--- src/rtl/nano4k_spi_flash_responder_if.sv ---
// Flash pin bundle between an SPI initiator and the nano4k flash responder,
// plus the responder's observation strobes.
interface nano4k_spi_flash_responder_if;
    logic       MCLK;
    logic       CS_n;
    logic       MOSI;
    logic       MISO;
    logic       cmdStrobe;
    logic [7:0] lastCmd;
    logic       wrStrobe;
    logic       rstEvent;

    modport master (
        output MCLK, CS_n, MOSI,
        input  MISO, cmdStrobe, lastCmd, wrStrobe, rstEvent
    );

    modport slave (
        input  MCLK, CS_n, MOSI,
        output MISO, cmdStrobe, lastCmd, wrStrobe, rstEvent
    );
endinterface

--- src/rtl/nano4k_spi_flash_responder.sv ---
// SPI NOR flash responder (READ/FREAD/PP/RSTEN/RST), SPI mode 3, oversampling the
// flash pins in the interfaceClk domain and serving reads/programs from a byte array.
module nano4k_spi_flash_responder #(
    parameter int MEM_AW      = 8,
    parameter int READ_DUMMY  = 1,
    parameter int FREAD_DUMMY = 1
) (
    input logic                          interfaceClk,
    input logic                          reset,
    nano4k_spi_flash_responder_if.slave  spi
);
    typedef enum logic [2:0] {IDLE, CMD, ADDR, DUMMY, RD_DATA, WR_DATA, IGNORE} state_t;

    localparam logic [7:0] OP_READ  = 8'h03;
    localparam logic [7:0] OP_FREAD = 8'h0B;
    localparam logic [7:0] OP_PP    = 8'h02;
    localparam logic [7:0] OP_RSTEN = 8'h66;
    localparam logic [7:0] OP_RST   = 8'h99;

    state_t      state, state_next;
    logic        mclk_s1, mclk_s2, mclk_d, cs_s1, cs_s2, mosi_s1, mosi_s2;
    logic [1:0]  warm;
    logic        cs_ready;
    logic [2:0]  bit_cnt;
    logic [7:0]  shift_reg, rx_byte, tx_byte, last_cmd;
    logic [1:0]  addr_cnt, dummy_cnt, dummy_cfg;
    logic [23:0] addr, addr_full, rd_base;
    logic        rise, fall, byte_done, rst_armed;
    logic        cmd_pulse, wr_pulse, rst_pulse, addr_shift, dummy_step, load_tx, tx_from_shift;
    logic        miso, cmd_strobe, wr_strobe, rst_event;
    logic [7:0]  mem [2**MEM_AW];

    assign rise      = mclk_s2 & ~mclk_d;
    assign fall      = ~mclk_s2 & mclk_d;
    assign rx_byte   = {shift_reg[6:0], mosi_s2};
    assign byte_done = rise && (bit_cnt == 3'd7);
    assign addr_full = {addr[15:0], rx_byte};
    assign rd_base   = tx_from_shift ? addr_full : addr;
    assign dummy_cfg = (last_cmd == OP_FREAD) ? 2'(FREAD_DUMMY) : 2'(READ_DUMMY);

    assign spi.MISO      = miso;
    assign spi.cmdStrobe = cmd_strobe;
    assign spi.lastCmd   = last_cmd;
    assign spi.wrStrobe  = wr_strobe;
    assign spi.rstEvent  = rst_event;

    always_ff @(posedge interfaceClk) begin
        if (reset) state <= IDLE;
        else       state <= state_next;
    end

    always_comb begin
        state_next    = state;
        cmd_pulse     = 1'b0;
        wr_pulse      = 1'b0;
        rst_pulse     = 1'b0;
        addr_shift    = 1'b0;
        dummy_step    = 1'b0;
        load_tx       = 1'b0;
        tx_from_shift = 1'b0;
        case (state)
            IDLE: if (!cs_s2 && cs_ready) state_next = CMD;
            CMD: if (byte_done) begin
                cmd_pulse = 1'b1;
                case (rx_byte)
                    OP_READ, OP_FREAD, OP_PP: state_next = ADDR;
                    OP_RST: begin
                        rst_pulse  = rst_armed;
                        state_next = IGNORE;
                    end
                    default: state_next = IGNORE;
                endcase
            end
            ADDR: if (byte_done) begin
                addr_shift = 1'b1;
                if (addr_cnt == 2'd2) begin
                    if (last_cmd == OP_PP) state_next = WR_DATA;
                    else if (dummy_cfg != 2'd0) state_next = DUMMY;
                    else begin
                        state_next    = RD_DATA;
                        load_tx       = 1'b1;
                        tx_from_shift = 1'b1;
                    end
                end
            end
            DUMMY: if (byte_done) begin
                dummy_step = 1'b1;
                if (dummy_cnt == dummy_cfg - 2'd1) begin
                    state_next = RD_DATA;
                    load_tx    = 1'b1;
                end
            end
            RD_DATA: if (byte_done) load_tx = 1'b1;
            WR_DATA: if (byte_done) wr_pulse = 1'b1;
            IGNORE:  ;
            default: state_next = IDLE;
        endcase
        // CS_n high wins over any coincident byte completion
        if (state != IDLE && cs_s2) begin
            state_next = IDLE;
            cmd_pulse  = 1'b0;
            wr_pulse   = 1'b0;
            rst_pulse  = 1'b0;
            addr_shift = 1'b0;
            dummy_step = 1'b0;
            load_tx    = 1'b0;
        end
    end

    always_ff @(posedge interfaceClk) begin
        if (reset) begin
            {mclk_s1, mclk_s2, mclk_d} <= '1;
            {cs_s1, cs_s2}             <= '1;
            {mosi_s1, mosi_s2}         <= '0;
            warm       <= '0;
            cs_ready   <= 1'b0;
            bit_cnt    <= '0;
            shift_reg  <= '0;
            addr_cnt   <= '0;
            dummy_cnt  <= '0;
            addr       <= '0;
            tx_byte    <= '0;
            last_cmd   <= '0;
            rst_armed  <= 1'b0;
            miso       <= 1'b1;
            cmd_strobe <= 1'b0;
            wr_strobe  <= 1'b0;
            rst_event  <= 1'b0;
        end else begin
            mclk_s1 <= spi.MCLK;  mclk_s2 <= mclk_s1;  mclk_d <= mclk_s2;
            cs_s1   <= spi.CS_n;  cs_s2   <= cs_s1;
            mosi_s1 <= spi.MOSI;  mosi_s2 <= mosi_s1;
            // Synchronizer presets are not pin data: a new frame needs CS_n seen high after they flush
            warm <= {warm[0], 1'b1};
            if (warm[1] && cs_s2) cs_ready <= 1'b1;

            cmd_strobe <= cmd_pulse;
            wr_strobe  <= wr_pulse;
            rst_event  <= rst_pulse;

            if (state_next == IDLE) begin
                bit_cnt   <= '0;
                shift_reg <= '0;
            end else if (rise && state != IDLE) begin
                bit_cnt   <= bit_cnt + 3'd1;
                shift_reg <= rx_byte;
            end

            if (cmd_pulse) begin
                last_cmd  <= rx_byte;
                addr_cnt  <= '0;
                rst_armed <= (rx_byte == OP_RSTEN);
            end else if (state != IDLE && state_next == IDLE &&
                         !(state == IGNORE && last_cmd == OP_RSTEN)) begin
                rst_armed <= 1'b0;
            end

            if (addr_shift) begin
                addr      <= addr_full;
                addr_cnt  <= addr_cnt + 2'd1;
                dummy_cnt <= '0;
            end
            if (dummy_step) dummy_cnt <= dummy_cnt + 2'd1;
            if (load_tx) begin
                tx_byte <= mem[rd_base[MEM_AW-1:0]];
                addr    <= rd_base + 24'd1;
            end
            if (wr_pulse) addr[7:0] <= addr[7:0] + 8'd1;

            if (state_next != RD_DATA)               miso <= 1'b1;
            else if (fall && state == RD_DATA)       miso <= tx_byte[3'd7 - bit_cnt];
        end
    end

    always_ff @(posedge interfaceClk) begin
        if (wr_pulse && !reset) mem[addr[MEM_AW-1:0]] <= rx_byte;
    end
endmodule

--- src/flat_wrapper.sv ---
// flat-port wrapper written by rule: the top's interface ports become plain ports
module nano4k_spi_flash_responder_flat 
#(
    parameter int MEM_AW      = 8,
    parameter int READ_DUMMY  = 1,
    parameter int FREAD_DUMMY = 1
)
  (interfaceClk, reset, spi_MCLK, spi_CS_n, spi_MOSI, spi_MISO, spi_cmdStrobe, spi_lastCmd, spi_wrStrobe, spi_rstEvent);
  nano4k_spi_flash_responder_if spi_i ();
  input logic interfaceClk;
  input logic reset;
  input wire logic [$bits(spi_i.MCLK)-1:0] spi_MCLK;
  input wire logic [$bits(spi_i.CS_n)-1:0] spi_CS_n;
  input wire logic [$bits(spi_i.MOSI)-1:0] spi_MOSI;
  output wire logic [$bits(spi_i.MISO)-1:0] spi_MISO;
  output wire logic [$bits(spi_i.cmdStrobe)-1:0] spi_cmdStrobe;
  output wire logic [$bits(spi_i.lastCmd)-1:0] spi_lastCmd;
  output wire logic [$bits(spi_i.wrStrobe)-1:0] spi_wrStrobe;
  output wire logic [$bits(spi_i.rstEvent)-1:0] spi_rstEvent;
  assign spi_i.MCLK = spi_MCLK;
  assign spi_i.CS_n = spi_CS_n;
  assign spi_i.MOSI = spi_MOSI;
  assign spi_MISO = spi_i.MISO;
  assign spi_cmdStrobe = spi_i.cmdStrobe;
  assign spi_lastCmd = spi_i.lastCmd;
  assign spi_wrStrobe = spi_i.wrStrobe;
  assign spi_rstEvent = spi_i.rstEvent;
  nano4k_spi_flash_responder #(.MEM_AW(MEM_AW), .READ_DUMMY(READ_DUMMY), .FREAD_DUMMY(FREAD_DUMMY)) u_core (.interfaceClk(interfaceClk), .reset(reset), .spi(spi_i));
endmodule
--- config.mk ---
export PLATFORM = asap7
export DESIGN_NAME = nano4k_spi_flash_responder_flat
export DESIGN_NICKNAME = d
export VERILOG_FILES = /design/src/rtl/nano4k_spi_flash_responder_if.sv /design/src/rtl/nano4k_spi_flash_responder.sv /design/src/flat_wrapper.sv
export SDC_FILE = /design/constraint.sdc
export NUM_CORES = 2
export LEC_CHECK = 0
export ABC_AREA = 1
export BUFFER_PORTS_ARGS = -buffer_cell BUFx2_ASAP7_75t_R
export CORE_ASPECT_RATIO = 0.5
export CORE_MARGIN = 2
export CORE_UTILIZATION = 30
export CORNER = TC
export CTS_CLUSTER_DIAMETER = 20
export CTS_CLUSTER_SIZE = 10
export DETAILED_ROUTE_END_ITERATION = 16
export MAX_ROUTING_LAYER = M5
export PLACE_DENSITY = 0.55
export RECOVER_POWER = 50
export SLEW_MARGIN = 40
export SYNTH_ARGS = -nofsm -noshare
export SYNTH_HDL_FRONTEND = slang
export SYNTH_SLANG_ARGS = --single-unit
--- constraint.sdc ---
# times in ps, capacitances in fF
create_clock -name interfaceClk -period 447 [get_ports interfaceClk]
set_input_delay 67.05 -clock interfaceClk [delete_from_list [all_inputs] [get_ports interfaceClk]]
set_output_delay 67.05 -clock interfaceClk [all_outputs]
set_load 10 [all_outputs]
== After elaboration in Yosys (flattened, before gate mapping) ==
Memories as Yosys holds them, arrays and structs flattened. A register that Yosys moved wholly into a read port is not among the register bits.
Cells that the tools add are included.
Cells by class
  add/subtract/negate cells: 6
  order comparisons: 1
  equal/unequal tests: 16
  multiplexer cells: 37
  bitwise gates (word level): 7
  reduce and logical (&&, ||, !) cells: 27
Operator list (count)
  $mux W24: 2
  $mux W3: 9
  $add A24 B1 Y24 const B: 1
  $eq A8 B2 Y1 const B: 3
  $mux W1: 18
  $eq A8 B7 Y1 const B: 2
  $pmux W3 S5: 1
  $eq A3 B3 Y1 const B: 4
  $logic_and A1 B1 Y1: 10
  $add A8 B1 Y8 const B: 1
  $eq A8 B4 Y1 const B: 1
  $eq A8 B8 Y1 const B: 1
  $mux W2: 4
  $mux W8: 1
  $reduce_bool A2 Y1: 4
  $eq A3 B2 Y1 const B: 2
  $logic_not A3 Y1: 2
  $reduce_bool A3 Y1: 2
  $reduce_or A3 Y1: 2
  $not A1 Y1: 5
  $reduce_or A5 Y1: 1
  $add A2 B1 Y2 const B: 2
  $lt A3 B4 Y1 const B: 1
  $reduce_or A2 Y1: 2
  other kinds (10): 13
Word-level totals
  register bits after elaboration: 64
  bits in writable memories: 2048
  input bits: 5
  output and inout bits: 12
  word-level logic and storage cells: 118
  memories kept: 1
Memory list
  u_core.mem: words 256, width 8, rd ports 1, clocked after Yosys merged registers in 1, write ports 1, RTL line nano4k_spi_flash_responder.sv:31  | logic [7:0] mem [2**MEM_AW];

== Logic depth before layout (Yosys ltp) ==
  depth after elaboration: 11
  mapped depth: 14
  gate-level depth less buffers: 11

== Worst setup path before layout ==
No wires, ideal clock.
  kind: register -> register
  start point: reg u_core.bit_cnt[0]
  end point: mem u_core.mem[127][3]
  library setup time: 18.0 ps
  arrival time: 370.7 ps
  path slack: 58.3 ps
  cell stages (with the launch flop): 15
  period minus slack after synthesis: 388.7 ps
  cells stage by stage: DFFHQNx1 > INVx3 > NAND2x1 > OR3x1 > BUFx6f > NOR2x2 > NAND2x2 > NOR2x2 > BUFx12f > NAND2x2 > INVx3 > NAND2x2 > BUFx3 > NAND2x1 > OA21x2
Between the ends
  longest elaborated chain between the ends: 8
Ends and longest elaborated chain
  start: declaration: RTL line nano4k_spi_flash_responder.sv:24  | logic [2:0] bit_cnt;
  start signal: assignment: RTL line nano4k_spi_flash_responder.sv:145  | bit_cnt <= bit_cnt + 3'd1;
  $eq A3 B3 Y1: RTL line nano4k_spi_flash_responder.sv:36  | assign byte_done = rise && (bit_cnt == 3'd7);
  $logic_and A1 B1 Y1: RTL line nano4k_spi_flash_responder.sv:36
  $mux W1: RTL line nano4k_spi_flash_responder.sv:94  | WR_DATA: if (byte_done) wr_pulse = 1'b1;
  $mux W1: RTL line nano4k_spi_flash_responder.sv:61  | case (state)
  $mux W1: RTL line nano4k_spi_flash_responder.sv:99  | if (state != IDLE && cs_s2) begin
  $logic_and A1 B1 Y1: RTL line nano4k_spi_flash_responder.sv:176  | if (wr_pulse && !reset) mem[addr[MEM_AW-1:0]] <= rx_byte;
  $mux W1: RTL line nano4k_spi_flash_responder.sv:176
  $mux W1 (implied by the code): RTL line nano4k_spi_flash_responder.sv:176
  end: declaration: RTL line nano4k_spi_flash_responder.sv:31
Every way passes these cells.

==> results.cfg <==
[run_status]
violations = setup timing
run_status = complete, but fails checks

[drt]
routedWlPerCell_um = 3.03
detail_route.wirelength_mm = 38.6
route.vias.total = 100000
final_antenna_net_count = 0
detail_routed_via_count_per_cell = 7.85
wl_m3_mm = 17.8
detailedRoute.firstPassIterationCount = 5
drc_errors = 0
m2_routed_wirelength_after_detailed_routing_mm = 16.9
routed-wl-m4_mm = 3.29
drtIter0Drc = 1790

[clock_tree]
count_of_h_tree_levels_built_during_cts = 4
worstSkewPairLatency_ps = 137
worst_setup_hold_path_clk_slew_ps = 12
cts-root-buf = BUFx24
cts-root-to-sink-buffers = 4
cts_num_sinks = 2104
tritoncts.num_buffers = 236
tritoncts_clock_tree = done

[setup_path]
cp_cell_sequence = BUFx6f, BUFx4f, INVx4, BUFx10, BUFx12f, OAI21x1, AOI21x1, NOR2x1, AOI21x1, NOR2x1, AOI21x1, NOR3x1, AOI21x1
crit_path_max_incr_delay_ps = 72
critical_path_peak_fanout = 29
timing.critical_path.slowest_stage_cell = DFFHQNx3
critical_path_required_ps = 560
worstSetupStartpointType = register
ff2ff_setup_slack_ps = -9
setup.worst_path.end_class = register
reg2reg_from = u_core.addr[1]
crit-reg2reg-capture = u_core.tx_byte[0]
worstSetupPathType = register to register
timing.critical_path.arrival_ps = 569
worst-r2r-cell-count = 13
cell_mode_on_critical_path = AOI21x1

[worst_hold_path]
worstHoldEndpoint = u_core.mclk_s1
holdCritPathClass = primary input to register
hold_path.startpoint = spi_MCLK
holdPathStages = 6

[logic_synthesis]
synth-warning-count = 1
synth-async-reset-ratio = 0
synthTopCellsByCount = NOR2x1 (3007), DFFHQNx1 (2104), AO21x1 (2074)
post_synth_instance_area_mm2 = 0.00152
post-synth-top-area-cell = DFFHQNx1
syn_avg_cell_area_um2 = 0.125
netlist-cell-type-count = 34
synth_seq_area_share = 0.403
synth_flop_cell = DFFHQNx1
synthTopCellsByArea = DFFHQNx1 (40%), NOR2x1 (17%), AO21x1 (12%), AOI22x1 (6.2%), AOI21x1 (5.4%)
netlist.area_leader.share = 0.403
yosysMostFrequentCell = NOR2x1
netlist_instances = 12100
synth.ff_latch_count = 2104
synth.net_count = 12200

[floorplanning]
floorplan.die.width_um = 105
die_height_um = 54.3
floorplan.io_pins = 17
initial_utilization = 0.303
floorplan.core_area_mm2 = 0.00503
floorplan.rows = 185
design.die.area_mm2 = 0.00569

[timing]
fin_ws_ps = -9.38
finalHoldViolations = 0
finalWorstPathRequiredPeriod_ps = 456
post-route-period-util = 1.02
finalSetupViolations = 7
slew_violations = 0
tightest_slew_ps = 230
fin_hold_ws_ps = 27.2
fin_worst_skew_ps = 18.8
rsz0062_at_grt = yes
slew_headroom = 0.280
max_clock_freq_mhz = 2190

[grt]
largest_net_degree_at_the_start_of_global_routing = 129
first_global_vias = 86800
grt_first_pass_wirelength_mm = 55.0
overflow = 0
grt_util_all_layers = 0.101

[placed_design]
placement.setup.worst_slack_ps = 15.9
place.gp.congestion = 0.626
port_buffers = 16
hpwlAfterDp_mm = 24.6

[power_and_ir_drop]
power.density_mw_per_mm2 = 8210
max-vdd-ir-drop_mv = 5.11
power.leakage_uw = 1.78

[final_layout]
diodes = 0
layout.filler_cells = 22100
drive_gt1_frac = 0.0970
synthToLayoutAreaGrowth_pct = 6.82
finish.net_count = 12000
largest_register_ff_count = 2048

[flow_run]
maxCapViolCount = 0
-- layout make-up --
cell class	instances	area (um^2)	area share
clock buffers	276	107	0.0658
clock inverters	4	1.41	0.000871
inverters	1368	60.8	0.0374
multi-input cells	7530	734	0.452
flip-flops and latches	2104	614	0.378
well taps	744	21.7	0.0134
repair buffers	721	85.9	0.0529
-- cells by family (layout without fill, tap and decap cells) --
logic type | after synthesis | in the layout | share of synthesized area
DFF | 2104 | 2104 | 0.403
buffers and inverters | 2516 | 2369 | 0.115
AOI/OAI and AO/OA | 3883 | 3883 | 0.270
and+or+nand+nor | 3639 | 3641 | 0.211
xor gates and xnor gates | 6 | 6 | 0.000633
-- critical path, delay by kind of cell (launching register included) --
kind,cells,cell delay (ps)
flops,1,72
simple gates,3,78
buf+inv,5,120
compound gates,5,117
-- worst max path at each step --
stage	start	cells past startpoint	to
2_1_floorplan	u_core.bit_cnt[0]	14	u_core.mem[127][3]
3_3_place_gp	u_core.addr[2]	11	u_core.tx_byte[5]
3_5_place_dp	u_core.addr[2]	11	u_core.tx_byte[2]
4_1_cts	u_core.state[0]	12	u_core.mem[255][1]
5_1_grt	u_core.addr[1]	13	u_core.tx_byte[0]
6_report	u_core.addr[1]	13	u_core.tx_byte[0]
-- cell usage in the layout (no fill, tap or decap), drive strengths merged, types with 5 or more instances in the layout --
master	count
OAI21	428
INV	1369
NAND2	206
AO21	2074
XOR2	6
OR3	141
OA21	34
NOR2	3010
AND2	27
NOR3	8
AOI22	644
BUF	997
AND3	235
DFFHQN	2104
AND4	5
AOI21	698
-- stage by stage --
step	cells	total power, uW	util	setup TNS (ps)	instance area (um^2)
after global placement	12400	5770	0.298	0	1500
after detailed placement	12400	5770	0.298	0	1500
after CTS	12700	13400	0.320	0	1610
after global routing	12700	13600	0.323	-111	1620
after floorplan	12100	5760	-	0	1520
final	12700	13300	0.323	-20.0	1620
-- power breakdown --
group	total, uW	leakage [uW]	internal [uW]	switching [uW]
clock network	7700	0.174	5390	2310
logic	25.1	1.16	6.09	17.9
registers	5610	0.447	5610	0.891
-- layer usage --
layer,global-route usage,part of all wire
M2,0.199,0.44
M4,0.0181,0.085
M5,0.00954,0.016
M3,0.152,0.46
M6,-,0
M7,-,0
-- timing repair --
| action | 4_1_cts | 5_1_grt |
|---|---|---|
| hold buffers | 15 | 0 |
| endpoints found under the setup margin | 0 | 69 |
| setup buffers | 0 | 57 |
| gates resized for setup | 0 | 128 |
| hold endpoints to repair | 19 | 0 |
Power figures use the tool's default switching activity.
